[config.mk]
export PLATFORM = asap7
export DESIGN_NAME = can_tx_bitstuff_flat
export DESIGN_NICKNAME = d
export VERILOG_FILES = /design/src/rtl/can_tx_bitstuff_if.sv /design/src/rtl/can_tx_bitstuff.sv /design/src/flat_wrapper.sv
export SDC_FILE = /design/constraint.sdc
export NUM_CORES = 1
export LEC_CHECK = 0
export BUFFER_PORTS_ARGS = -buffer_cell BUFx2_ASAP7_75t_R
export CORE_AREA = 1 1 5.1 5.3
export CORNER = BC
export CTS_CLUSTER_DIAMETER = 20
export DETAILED_ROUTE_END_ITERATION = 7
export DIE_AREA = 0 0 6.1 6.3
export PLACE_DENSITY = 0.74
export SYNTH_ARGS = -nofsm -noshare
export SYNTH_HDL_FRONTEND = slang
export SYNTH_SLANG_ARGS = --single-unit
export TNS_END_PERCENT = 5
[constraint.sdc]
# times in ps, capacitances in fF
create_clock -name clock -period 460 [get_ports clock]
set_input_delay 23 -clock clock [delete_from_list [all_inputs] [get_ports clock]]
set_output_delay 23 -clock clock [all_outputs]
set_load 10 [all_outputs]
[src/rtl/can_tx_bitstuff_if.sv]
// Bit-serial handshake between the MAC FSM (master) and the CAN transmit bit engine (slave).
interface can_tx_bitstuff_if;
    logic tx_valid;
    logic tx_bit;
    logic tx_ack;

    modport master (output tx_valid, output tx_bit, input tx_ack);
    modport slave  (input tx_valid, input tx_bit, output tx_ack);
endinterface

[src/rtl/can_tx_bitstuff.sv]
// CAN transmit bit engine: drives tx at each sendpoint, inserts stuff bits, monitors the bus.
// Define CAN_TX_BITMON_EN to build the smplpoint bit-error / arbitration-loss monitor.
module can_tx_bitstuff #(
    parameter int STUFF_LIMIT = 5
) (
    input  logic                     clock,
    input  logic                     reset,
    input  logic                     prescale_en,
    input  logic                     sendpoint,
    input  logic                     smplpoint,
    input  logic                     smpldbit,
    input  logic                     stuff_en,
    input  logic                     arb_field,
    input  logic                     abort,
    can_tx_bitstuff_if.slave         mac_if,
    output logic                     tx,
    output logic                     stuff_active,
    output logic                     bit_err,
    output logic                     arb_lost,
    output logic [1:0]               txst
);

    typedef enum logic [1:0] {
        IDLE  = 2'd0,
        DRIVE = 2'd1,
        STUFF = 2'd2
    } tx_state_t;

    localparam logic [2:0] LIMIT = 3'(STUFF_LIMIT);

    tx_state_t  state;
    logic [2:0] run_cnt;
    logic       last_bit;
    logic       tx_ack_q;

    assign mac_if.tx_ack = tx_ack_q;
    assign txst          = state;

`ifndef CAN_TX_BITMON_EN
    logic unused_mon;
    assign unused_mon = ^{smplpoint, smpldbit, arb_field};
    assign bit_err    = 1'b0;
    assign arb_lost   = 1'b0;
`endif

    // sendpoint work beats monitoring; a stuff bit leaves the MAC's pending bit un-acked
    always_ff @(posedge clock or negedge reset) begin
        if (!reset) begin
            state        <= IDLE;
            tx           <= 1'b1;
            run_cnt      <= 3'd0;
            last_bit     <= 1'b1;
            stuff_active <= 1'b0;
            tx_ack_q     <= 1'b0;
`ifdef CAN_TX_BITMON_EN
            bit_err      <= 1'b0;
            arb_lost     <= 1'b0;
`endif
        end else if (prescale_en) begin
            tx_ack_q <= 1'b0;
`ifdef CAN_TX_BITMON_EN
            bit_err  <= 1'b0;
            arb_lost <= 1'b0;
`endif
            if (abort) begin
                state        <= IDLE;
                tx           <= 1'b1;
                run_cnt      <= 3'd0;
                stuff_active <= 1'b0;
            end else if (sendpoint) begin
                if (stuff_en && (run_cnt == LIMIT)) begin
                    state        <= STUFF;
                    tx           <= ~last_bit;
                    last_bit     <= ~last_bit;
                    run_cnt      <= 3'd1;
                    stuff_active <= 1'b1;
                end else if (mac_if.tx_valid) begin
                    state        <= DRIVE;
                    tx           <= mac_if.tx_bit;
                    tx_ack_q     <= 1'b1;
                    stuff_active <= 1'b0;
                    if (stuff_en) begin
                        if (mac_if.tx_bit == last_bit) begin
                            run_cnt <= (run_cnt == LIMIT) ? run_cnt : run_cnt + 3'd1;
                        end else begin
                            run_cnt <= 3'd1;
                        end
                        last_bit <= mac_if.tx_bit;
                    end
                end else begin
                    state        <= IDLE;
                    tx           <= 1'b1;
                    stuff_active <= 1'b0;
                end
            end
`ifdef CAN_TX_BITMON_EN
            else if (smplpoint && (state != IDLE) && (smpldbit != tx)) begin
                if (tx && arb_field && (state == DRIVE)) begin
                    arb_lost     <= 1'b1;
                    state        <= IDLE;
                    tx           <= 1'b1;
                    stuff_active <= 1'b0;
                end else begin
                    bit_err <= 1'b1;
                end
            end
`endif
            if (!stuff_en) begin
                run_cnt  <= 3'd0;
                last_bit <= 1'b1;
            end
        end
    end

endmodule
[src/flat_wrapper.sv]
// flat-port wrapper written by rule: the top's interface ports become plain ports
module can_tx_bitstuff_flat 
#(
    parameter int STUFF_LIMIT = 5
)
  (clock, reset, prescale_en, sendpoint, smplpoint, smpldbit, stuff_en, arb_field, abort, tx, stuff_active, bit_err, arb_lost, txst, mac_if_tx_valid, mac_if_tx_bit, mac_if_tx_ack);
  can_tx_bitstuff_if mac_if_i ();
  input  logic clock;
  input  logic reset;
  input  logic prescale_en;
  input  logic sendpoint;
  input  logic smplpoint;
  input  logic smpldbit;
  input  logic stuff_en;
  input  logic arb_field;
  input  logic abort;
  output logic tx;
  output logic stuff_active;
  output logic bit_err;
  output logic arb_lost;
  output logic [1:0] txst;
  input wire logic [$bits(mac_if_i.tx_valid)-1:0] mac_if_tx_valid;
  input wire logic [$bits(mac_if_i.tx_bit)-1:0] mac_if_tx_bit;
  output wire logic [$bits(mac_if_i.tx_ack)-1:0] mac_if_tx_ack;
  assign mac_if_i.tx_valid = mac_if_tx_valid;
  assign mac_if_i.tx_bit = mac_if_tx_bit;
  assign mac_if_tx_ack = mac_if_i.tx_ack;
  can_tx_bitstuff #(.STUFF_LIMIT(STUFF_LIMIT)) u_core (.clock(clock), .reset(reset), .prescale_en(prescale_en), .sendpoint(sendpoint), .smplpoint(smplpoint), .smpldbit(smpldbit), .stuff_en(stuff_en), .arb_field(arb_field), .abort(abort), .mac_if(mac_if_i), .tx(tx), .stuff_active(stuff_active), .bit_err(bit_err), .arb_lost(arb_lost), .txst(txst));
endmodule
Yosys cells after proc, flatten, opt, wreduce, memory -nomap -nowiden
Index checks and enable logic that the tools add are counted.

Reduce and logical (&&, ||, !) cells: 5. Muxes and demuxes: 27. Shift-type cells: 0. Magnitude comparators: 0. Eq/ne operators: 8. Bitwise operators: 1. Divide/modulo/power cells: 0. $mul: 0. $add $sub $neg: 1.

Operators with widths (number): 2-to-1 mux 3 bit (7); 2-to-1 mux 1 bit (17); AND reduction 4 bit (2); 2-to-1 mux 2 bit (3); != test 5 x 4 -> 1 bit, second input constant (1); != test 2 bit, second input constant (2); != test 4 x 1 -> 1 bit, second input constant (1); adder 3 x 1 -> 3 bit, second input constant (1); equality test 3 bit, second input constant (1); != test 3 x 1 -> 1 bit, second input constant (1); != test 3 x 2 -> 1 bit, second input constant (1); AND reduction 2 bit (1); nonzero test 2 bit (1); equality test 1 bit (1); logical AND 1 bit (1); inverter 1 bit (1).

Latch bits: 0. ROM bits: 0. Input port bits: 11. Memory bits (writable): 0. Memories: 0. Register bits: 9.

Depth between registers and ports, before layout
Gate-level depths: netlist (run 1).

Depth after elaboration: 8. Mapped depth: 6. Mapped depth without buffers: 5.

Least setup slack after synthesis (run 1)
Ideal clock, no wire load.

Path type: reg2reg. From: reg u_core.run_cnt[0]. To: reg u_core.run_cnt[2]. Buffers on the path: 1. Data required time: 445.5 ps. Cell stages (with the launch flop): 7. Setup slack: 283.0 ps. Data arrival time: 162.4 ps. Setup time: 14.5 ps. Path through: DFFASRHQNx1 > INVx2 > AND3x1 > OA211x2 > BUFx6f > AND5x1 > OR3x2.

Word-level cells in the longest chain between the ends: 8. Elaborated cells between the ends (all ways): 13. Those cells by class: add/sub: 1; eq/ne: 3; mux: 7; reduce/logical: 2.

RTL lines: start, declared (RTL line can_tx_bitstuff.sv:32) `logic [2:0] run_cnt;`; start signal, assigned (RTL line can_tx_bitstuff.sv:84) `run_cnt <= (run_cnt == LIMIT) ? run_cnt : run_cnt + 3'd1;`; adder 3 x 1 -> 3 bit (RTL line can_tx_bitstuff.sv:84); 2-to-1 mux 3 bit (RTL line can_tx_bitstuff.sv:84); 2-to-1 mux 3 bit (RTL line can_tx_bitstuff.sv:83) `if (mac_if.tx_bit == last_bit) begin`; 2-to-1 mux 3 bit (RTL line can_tx_bitstuff.sv:77) `end else if (mac_if.tx_valid) begin`; 2-to-1 mux 3 bit (RTL line can_tx_bitstuff.sv:71) `if (stuff_en && (run_cnt == LIMIT)) begin`; 2-to-1 mux 3 bit (RTL line can_tx_bitstuff.sv:70) `end else if (sendpoint) begin`; 2-to-1 mux 3 bit (RTL line can_tx_bitstuff.sv:65) `if (abort) begin`; 2-to-1 mux 3 bit (RTL line can_tx_bitstuff.sv:108) `if (!stuff_en) begin`.

Parallel ways exist; a longest one is shown, timed or not. The select of a mux whose other input is x is not followed. A chain may end at the register's enable or synchronous reset.

Worst setup path after layout (run 1)
Same ends and word-level chain as after synthesis.

==> flow_metrics.py, run 1 <==
metrics = {
    "route": {
        "topRoutingLayerUsed": "M5",
        "drt_iter0_drc": 8,
        "drc": 0,
        "vias": 636,
        "viasPerCell": 5.679,
        "drtAntennaViolNets": 0,
        "wl_m2_um": 45,
        "wl_m4_um": 17,
        "routed_wl_um": 134,
        "dr_wl_m3_um": 61,
        "dr.pass1.iters": 2,
        "routedWlPerCell_um": 1.196,
    },
    "final_layout": {
        "nets": 95,
        "final_common_cell": "BUFx2",
        "areaGrowthSynthToFinish_pct": 26.18,
        "drive_gt1_share_pct": 32.93,
        "layout_common_cells": "BUFx2, INVx1, DFFASRHQNx1, TIEHIx1, OR3x1",
        "antenna_cells": 0,
    },
    "floorplanning": {
        "io_pins": 18,
        "start_util_pct": 47.20,
        "dieArea_um2": 38.43,
        "rows": 15,
        "core-area_um2": 16.40,
        "fp.dieH_um": 6.300,
        "die_w_um": 6.100,
    },
    "cts": {
        "cts_sinks": 8,
        "cts_max_path_buffers": 2,
        "path_clk_slew_ps": 11,
        "root_buffer": "BUFx2",
        "worstSkewPairLatency_ps": 27,
        "numCtsBuffers": 3,
        "cts_tree": "built",
        "cts-resized-gates": 0,
        "h-tree-depth": 1,
    },
    "timing": {
        "tightest_slew_ps": 40.77,
        "report.final.slew_viol_count": 0,
        "timing.slew.headroom_pct": 87.26,
        "whs_ps": 3.820,
        "rsz0062_at_grt": "false",
        "fmax_mhz": 5499,
        "finalHoldViolCount": 0,
        "post-route-period-util_pct": 39.53,
        "final.setup.tns_ps": 0,
        "setup_viol": 0,
        "post-route-min-period_ps": 181.9,
        "fin_skew_ps": 1.151,
    },
    "critical_path": {
        "end_kind": "flip-flop",
        "cp.required_ps": 475,
        "path_class": "flip-flop to flip-flop",
        "crit_arrival_ps": 197,
        "cp_max_fo": 6,
        "cp-start-kind": "flip-flop",
        "r2r_slack_ps": 278,
        "worstReg2RegStart": "u_core.run_cnt[0]",
        "worst_r2r_endpoint": "u_core.run_cnt[2]",
        "rr_worst_depth": 5,
    },
    "pwr": {
        "p_comb_share_pct": 35.6,
        "leakage_uw": 0.004645,
        "power_density_nw_per_um2": 7072,
        "p_switching_uw": 26.98,
        "ir_drop_uv": 1435,
        "p_seq_share_pct": 38.9,
        "clkPwrFrac_pct": 25.5,
        "p_sw_share_pct": 39.05,
        "p_int_uw": 42.10,
        "power.total_uw": 69.08,
    },
    "placed_design": {
        "port_buffers": 12,
        "dp_hpwl_um": 107.7,
        "place.gp.congestion": 0.4978,
    },
    "worst_hold_path": {
        "min_path_type": "input port to async pin",
    },
    "logic_synthesis": {
        "synth_top_flop_cell": "DFFASRHQNx1",
        "syn_area_um2": 7.742,
        "syn_area_per_cell_um2": 0.1249,
        "async_flop_share_pct": 100.0,
        "yosysSeqAreaShare_pct": 39.17,
        "ys_ff_latch": 8,
        "synth_top_area_cell": "DFFASRHQNx1",
        "synth_top_area_share_pct": 39.17,
        "synthCells": 62,
        "synth_cell_types": 25,
        "yosysWarnings": 1,
        "synth_area_leaders": "DFFASRHQNx1, INVx1, OA211x2, OR3x1, AND3x1",
    },
    "run_status": {
        "run_status": "complete, no violations",
    },
    "grt": {
        "grt.overflow.total": 0,
        "grt_max_degree": 9,
        "grt_usage_pct": 4.722,
        "grt_pass1_vias": 569,
        "grt_pass1_wl_um": 228,
    },
    "run": {
        "cap_violations": 0,
    },
}
-- logic make-up (layout without fill, tap and decap cells) --
group / Yosys count / in the layout / synth area share [%]
buffers and inverters: 17 / 29 / 12.81
other: 2 / 10 / 1.130
flip-flops: 8 / 8 / 39.17
AND/OR/NAND/NOR: 20 / 20 / 24.11
XOR/XNOR: 1 / 1 / 2.072
AO/OA/AOI/OAI: 14 / 14 / 20.72
-- Yosys cell counts, types with 2 or more instances --
cell type,instances
INVx1,11
DFFASRHQNx1,8
OR3x1,5
AND3x1,4
NOR2x1,4
OA211x2,4
AO21x1,3
AO32x1,3
BUFx2,3
AOI22x1,2
-- power groups by stage --
stage | Sequential, uW | Combinational (uW) | Clock (uW)
floorplan | 26.8 | 20.6 | 0
global placement | 27.2 | 24.1 | 0
detailed placement | 27.3 | 24.2 | 0
CTS | 27.0 | 24.5 | 17.6
global route | 27.1 | 25.5 | 18.6
finish | 26.9 | 24.6 | 17.6
-- critical path, cell delays in order (launching register included) --
cell and delay [ps]:
DFFASRHQNx1 52, INVx2 16, AND3x1 24, OA211x2 31, AND5x1 32, OR3x2 13
-- through the flow --
stage	worst slack, ps	util (%)	cell area [um2]	instances
final	278.1	59.56	9.769	112
after global routing	275.8	59.56	9.769	112
after CTS	279.4	59.56	9.769	112
after detailed placement	280.5	57.78	9.477	108
after global placement	281.2	57.78	9.477	108
after floorplan	283.1	-	8.092	70
-- flip-flops by register name (all words and copies together), names as in the netlist --
register / cells
u_core.run_cnt: 3
u_core.txst: 1
u_core.tx: 1
u_core.stuff_active: 1
u_core.last_bit: 1
u_core.mac_if.tx_ack: 1
-- how the worst max path moves through the flow --
| stage | start | endpoint | slack (ps) | depth (start not counted) |
|---|---|---|---|---|
| floorplan | u_core.run_cnt[0] | u_core.run_cnt[2] | 283 | 6 |
| global placement | u_core.run_cnt[0] | u_core.run_cnt[2] | 281 | 5 |
| detailed placement | u_core.run_cnt[0] | u_core.run_cnt[2] | 281 | 5 |
| CTS | u_core.run_cnt[0] | u_core.run_cnt[2] | 279 | 5 |
| global route | u_core.run_cnt[0] | u_core.run_cnt[2] | 276 | 5 |
| finish | u_core.run_cnt[0] | u_core.run_cnt[2] | 278 | 5 |
-- routing by layer --
| metal | global-route usage [%] | up-vias |
|---|---|---|
| M1 | - | 242 |
| M2 | 9.420 | 340 |
| M3 | 7.974 | 44 |
| M4 | 1.720 | 10 |
| M5 | 4.461 | 0 |
| M6 | 0 | 0 |
| M7 | 0 | - |
-- what timing repair did --
item / 4_1_cts / 5_1_grt
endpoints found under the hold margin: 8 / 0
setup endpoints to repair: 0 / 0
setup buffers: 0 / 0
hold buffers: 1 / 0
-- area by class of cell --
cell class | instances | area [um2]
sequential | 8 | 3.033
inverter | 13 | 0.6269
multi-input combinational | 35 | 3.630
timing repair buffer | 13 | 0.9477
tap | 30 | 0.8748
fill | 111 | 6.634
tie | 10 | 0.4374
clock buffer | 3 | 0.2187
Power figures use the tool's default switching activity.
==> run 2, diff against run 1 <==
Settings changed: CORE_AREA 1 1 5.1 5.3 to default, CORE_UTILIZATION from default to 45, DIE_AREA 0 0 6.1 6.3 to default.
Clock period 460 ps to 150 ps, I/O delays scaled along.
==> run 2 against run 1 <==
Compared with the run above: the flow now finishes with violations (negative hold slack, negative setup slack); maximum frequency rose by 12%; global-route usage rose by 1.4 points; cell area rose by 14%; largest cell class unchanged; highest routed layer unchanged.
==> flow_metrics.py, run 2 (synthesis gave the netlist of run 1 again) <==
metrics = {
    "grt": {
        "grt_usage_pct": 6.094,
        "grt.overflow.total": 0,
        "grt_pass1_vias": 670,
        "grt_pass1_wl_um": 271,
        "grt_max_degree": 9,
    },
    "final_layout": {
        "final_cell_area_um2": 11.11,
        "multiInputGateArea_um2": 3.805,
        "drive_gt1_share_pct": 43.75,
        "nets": 109,
        "antenna_cells": 0,
        "fillers": 107,
        "final_common_cell": "BUFx2",
        "layout_common_cells": "BUFx2, INVx1, BUFx3",
        "ff_latch_area_um2": 3.033,
        "largest_register_ffs": 3,
        "fin_util_pct": 66.84,
        "largest-register": "u_core.run_cnt",
        "areaGrowthSynthToFinish_pct": 43.50,
    },
    "critical_path": {
        "cp.required_ps": 165,
        "cp_max_fo": 4,
        "path_class": "flip-flop to flip-flop",
        "slowest_stage": "DFFASRHQNx1",
        "worstReg2RegStart": "u_core.last_bit",
        "worst-path-buf-inv": 0,
        "slowest_delay_ps": 46,
        "cp-start-kind": "flip-flop",
        "r2r_slack_ps": -12,
        "worstSetupPathDepth": 4,
        "rr_worst_depth": 4,
        "cp_cell_sequence": "XOR2x2 -> AND4x2 -> AND5x2 -> OR3x2",
        "crit_family": "simple AND/OR/NAND/NOR gates",
        "end_kind": "flip-flop",
        "crit_arrival_ps": 176,
        "worst_r2r_endpoint": "u_core.run_cnt[2]",
    },
    "floorplanning": {
        "dieArea_um2": 37.79,
        "start_util_pct": 46.58,
        "core-area_um2": 16.62,
        "rows": 15,
        "die_w_um": 6.147,
        "fp.dieH_um": 6.147,
        "io_pins": 18,
    },
    "run_status": {
        "run_status": "finished with violations",
        "violations": "negative hold slack, negative setup slack",
    },
    "worst_hold_path": {
        "min_path_type": "input port to async pin",
    },
    "timing": {
        "tightest_slew_ps": 34.77,
        "post-route-min-period_ps": 161.9,
        "fin_skew_ps": 1.245,
        "finalHoldViolCount": 5,
        "setup_viol": 4,
        "fmax_mhz": 6178,
        "rsz0062_at_grt": "true",
        "timing.slew.headroom_pct": 89.13,
        "report.final.slew_viol_count": 0,
        "fin_ws_ps": -11.87,
        "whs_ps": -0.2677,
        "post-route-period-util_pct": 107.9,
    },
    "route": {
        "drc": 0,
        "dr.pass1.iters": 2,
        "drt_iter0_drc": 6,
        "vias": 668,
        "wl_m4_um": 20,
        "viasPerCell": 5.302,
        "routedWlPerCell_um": 1.246,
        "wl_m2_um": 55,
        "dr_wl_m3_um": 70,
        "drtAntennaViolNets": 0,
        "routed_wl_um": 157,
    },
    "placed_design": {
        "dp_hpwl_um": 126,
        "port_buffers": 12,
        "post-place-ws_ps": -9.092,
        "post_dp_cell_area_um2": 10.44,
        "place.gp.congestion": 0.4843,
    },
    "pwr": {
        "power.total_uw": 236.5,
        "power_density_nw_per_um2": 21290,
        "leakage_uw": 0.005777,
        "ir_drop_uv": 3930,
    },
    "cts": {
        "cts_max_path_buffers": 2,
        "numCtsBuffers": 3,
        "h-tree-depth": 1,
        "cts_tree": "built",
        "path_clk_slew_ps": 11,
        "root_buffer": "BUFx2",
        "cts_sinks": 8,
        "worstSkewPairLatency_ps": 28,
    },
    "run": {
        "cap_violations": 0,
    },
}
[run 2: cell count changes in the layout (fill, tap and decap cells not counted), sizes merged]
cell  delta
BUF     +14
[run 2: worst max-delay path by stage]
| stage | from | end |
|---|---|---|
| 6_report | u_core.last_bit | u_core.run_cnt[2] |
| 5_1_grt | u_core.run_cnt[1] | u_core.run_cnt[2] |
| 4_1_cts | u_core.last_bit | u_core.run_cnt[2] |
| 3_5_place_dp | u_core.run_cnt[2] | u_core.run_cnt[2] |
| 3_3_place_gp | u_core.last_bit | u_core.run_cnt[2] |
| 2_1_floorplan | u_core.run_cnt[0] | u_core.run_cnt[2] |
[run 2: metal layers]
metal | track usage [%] | vias up | part of all wire [%]
M7 | 0 | - | 0
M6 | 0 | 0 | 0
M5 | 4.854 | 0 | 7.0
M4 | 1.655 | 8 | 13
M3 | 11.15 | 43 | 45
M2 | 12.63 | 347 | 35
M1 | - | 270 | -
[run 2: metrics by stage]
step / std cells / TNS (ps)
after floorplan: 70 / -54.61
after global placement: 117 / -21.13
after detailed placement: 117 / -25.45
after CTS: 125 / -29.73
after global routing: 126 / -51.81
final: 126 / -32.14
[run 2: cell type report]
cell class                      instances  area share [%]
Tap cell                               30           7.874
Clock buffer                            3           1.968
Tie cell                               10           3.937
Sequential cell                         8           27.30
Timing Repair Buffer                   27           19.03
Inverter                               13           5.643
Multi-Input combinational cell         35           34.25
[run 2: where the power goes]
part	internal [uW]	total (uW)	switching, uW
Combinational	50.1	105	55.1
Clock	26.8	54.1	27.4
Sequential	69.9	77.1	7.19
Total	147	236	89.6
[run 2: worst min-delay path, stage by stage]
cell and delay, ps:
BUFx2 10, BUFx2 11, BUFx2 20
[run 2: what timing repair did]
action / CTS / global route
setup buffers: 0 / 1
endpoints found under the hold margin: 12 / 0
setup endpoints to repair: 4 / 5
gates resized for setup: 0 / 0
hold buffers: 5 / 0
pin swaps: 3 / 3
==> run 3, diff against run 2 <==
Settings changed: ABC_AREA from default to 1, CORE_UTILIZATION 45 to 48, PLACE_DENSITY 0.74 to 0.76.
==> run 3 against run 2 <==
Compared with the run above: the run now ends clean; cell area grew 17%; critical endpoint is now u_core.tx; clock skew grew 0.071 ps; non-clock buffer count shrank 2; synthesized area grew 27%; sequential cell count is the same; cell count grew 12%; die area grew 13%; maximum frequency grew 11%.
==> flow_metrics.py, run 3 <==
metrics = {
    "pwr": {
        "ir_drop_uv": 3942,
        "power_density_nw_per_um2": 17100,
        "p_sw_share_pct": 43.12,
        "clkPwrFrac_pct": 24.4,
        "p_int_uw": 126.5,
        "p_seq_share_pct": 30.9,
        "leakage_uw": 0.007071,
        "p_comb_share_pct": 44.7,
        "p_switching_uw": 95.88,
        "power.total_uw": 222.4,
    },
    "final_layout": {
        "drive_gt1_share_pct": 38.53,
        "layout_common_cells": "BUFx2, OAI21x1, NAND2x1",
        "final_common_cell": "BUFx2",
        "instances_no_fill": 141,
        "largest-register": "u_core.run_cnt",
        "largest_register_ffs": 3,
        "nets": 122,
        "areaGrowthSynthToFinish_pct": 31.95,
        "fillers": 126,
        "antenna_cells": 0,
    },
    "cts": {
        "h-tree-depth": 1,
        "cts_max_path_buffers": 2,
        "numCtsBuffers": 3,
        "root_buffer": "BUFx2",
        "worstSkewPairLatency_ps": 28,
        "cts-resized-gates": 0,
        "path_clk_slew_ps": 12,
        "cts_tree": "built",
        "cts_sinks": 8,
    },
    "placed_design": {
        "dp.cells": 131,
        "place.gp.congestion": 0.5007,
        "dp_hpwl_um": 143.9,
        "port_buffers": 12,
    },
    "critical_path": {
        "cp-startpoint": "u_core.run_cnt[0]",
        "end_kind": "flip-flop",
        "cp_max_fo": 5,
        "cp.required_ps": 164,
        "worstReg2RegStart": "u_core.run_cnt[0]",
        "slowest_stage": "DFFASRHQNx1",
        "slowest_delay_ps": 53,
        "worst-path-buf-inv": 2,
        "rr_worst_depth": 5,
        "path_class": "flip-flop to flip-flop",
        "crit_arrival_ps": 160,
        "crit_family": "flip-flops",
        "worst_r2r_endpoint": "u_core.tx",
        "r2r_slack_ps": 4,
        "cp_cell_sequence": "BUFx6f -> NOR3x2 -> BUFx3 -> AOI211x1 -> OAI21x1",
        "cp-start-kind": "flip-flop",
    },
    "logic_synthesis": {
        "synthCells": 78,
        "synth_top_area_share_pct": 30.77,
        "ys_ff_latch": 8,
        "synth_top_flop_cell": "DFFASRHQNx1",
        "synth_area_leaders": "DFFASRHQNx1, OAI21x1, NAND2x1, NOR2x1, INVx1",
        "synth_top_area_cell": "DFFASRHQNx1",
        "yosysWarnings": 1,
        "yosysMostFrequentCell": "OAI21x1",
        "yosysSeqAreaShare_pct": 30.77,
        "syn_area_um2": 9.856,
        "async_flop_share_pct": 100.0,
        "syn_area_per_cell_um2": 0.1264,
        "synth_cell_types": 24,
        "ys_top_cells_by_count": "OAI21x1, NAND2x1, INVx1, DFFASRHQNx1, NOR2x1",
    },
    "timing": {
        "fin_skew_ps": 1.316,
        "final.setup.tns_ps": 0,
        "timing.slew.headroom_pct": 83.49,
        "post-route-min-period_ps": 146.1,
        "finalHoldViolCount": 0,
        "setup_viol": 0,
        "tightest_slew_ps": 52.82,
        "rsz0062_at_grt": "true",
        "fmax_mhz": 6844,
        "report.final.slew_viol_count": 0,
        "post-route-period-util_pct": 97.41,
    },
    "worst_hold_path": {
        "min_path_type": "input port to async pin",
    },
    "grt": {
        "grt.overflow.total": 0,
        "grt_pass1_vias": 700,
        "grt_max_degree": 9,
        "grt_pass1_wl_um": 300,
        "grt_usage_pct": 5.720,
    },
    "run_status": {
        "run_status": "complete, no violations",
    },
    "floorplanning": {
        "die_w_um": 6.531,
        "start_util_pct": 50.90,
        "rows": 16,
        "fp.dieH_um": 6.531,
        "core-area_um2": 19.36,
        "io_pins": 18,
        "dieArea_um2": 42.65,
    },
    "route": {
        "viasPerCell": 5.071,
        "routed_wl_um": 185,
        "vias": 715,
        "drt_iter0_drc": 3,
        "dr.pass1.iters": 2,
        "drc": 0,
        "routedWlPerCell_um": 1.312,
        "drtAntennaViolNets": 0,
    },
    "run": {
        "cap_violations": 0,
    },
}
[run 3: cell count changes in the layout (fill, tap and decap cells not counted), sizes merged, moves of 3 or more]
cell	change
NAND2	+13
OR3	-6
AND3	-3
OA211	-4
OAI21	+13
NOR2	+3
AO32	-3
[run 3: timing repair]
action | in CTS | in global routing
hold endpoints to repair | 9 | 0
setup buffers | 0 | 4
hold buffers | 3 | 0
endpoints found under the setup margin | 0 | 7
[run 3: worst register-to-register path: stages, from the launching register on]
cell and delay, ps:
DFFASRHQNx1 53, BUFx6f 21, NOR3x2 14, BUFx3 18, AOI211x1 14, OAI21x1 12
[run 3: per-layer routing]
metal	track usage, %	routed length [um]
M2	11.26	60
M3	11.63	98
M4	1.800	17
M5	3.279	8
M6	0	0
M7	0	0
[run 3: final cells by class]
class	instances	area [um2]	share of cell area, %
clock buffer	3	0.2187	1.682
inverter	13	0.6707	5.157
multi-input combinational	50	5.686	43.72
sequential	8	3.033	23.32
tap	32	0.9331	7.175
tie	10	0.4374	3.363
timing repair buffer	25	2.027	15.58
[run 3: kinds of logic (layout without fill, tap and decap cells)]
kind of cell	Yosys count	count (layout)	share of synthesized area [%]
XOR/XNOR	3	3	4.882
buffers and inverters	18	41	11.24
AND/OR/NAND/NOR	28	28	29.44
flip-flops	8	8	30.77
other	2	10	0.8876
AO/OA/AOI/OAI	19	19	22.78
[run 3: worst max path at each step]
stage          cells past startpoint  slack (ps)                    to
4_1_cts                            5           1  u_core.mac_if.tx_ack
6_report                           5           4             u_core.tx
2_1_floorplan                      6          -4     u_core.run_cnt[0]
3_3_place_gp                       4           4        u_core.txst[0]
5_1_grt                            6          -1       u_core.last_bit
3_5_place_dp                       6           3     u_core.run_cnt[0]
[run 3: power by group through the flow]
| stage | sequential (uW) | combinational (uW) | clock (uW) |
|---|---|---|---|
| after floorplan | 72.6 | 70.1 | 0 |
| after global placement | 69.7 | 95.2 | 0 |
| after detailed placement | 69.9 | 96.1 | 0 |
| after CTS | 68.8 | 98.3 | 54.5 |
| after global routing | 69.1 | 103 | 58.7 |
| final | 68.7 | 99.4 | 54.3 |
[run 3: through the flow]
stage / cell area, um2 / util, % / hold WS [ps] / setup WS [ps]
2_1_floorplan: 10.28 / - / -18.29 / -3.674
3_3_place_gp: 12.22 / 63.10 / 12.55 / 4.214
3_5_place_dp: 12.22 / 63.10 / 12.61 / 2.889
4_1_cts: 12.66 / 65.36 / 0.7721 / 1.312
5_1_grt: 13.01 / 67.17 / 0.9698 / -1.272
6_report: 13.01 / 67.17 / 1.180 / 3.880
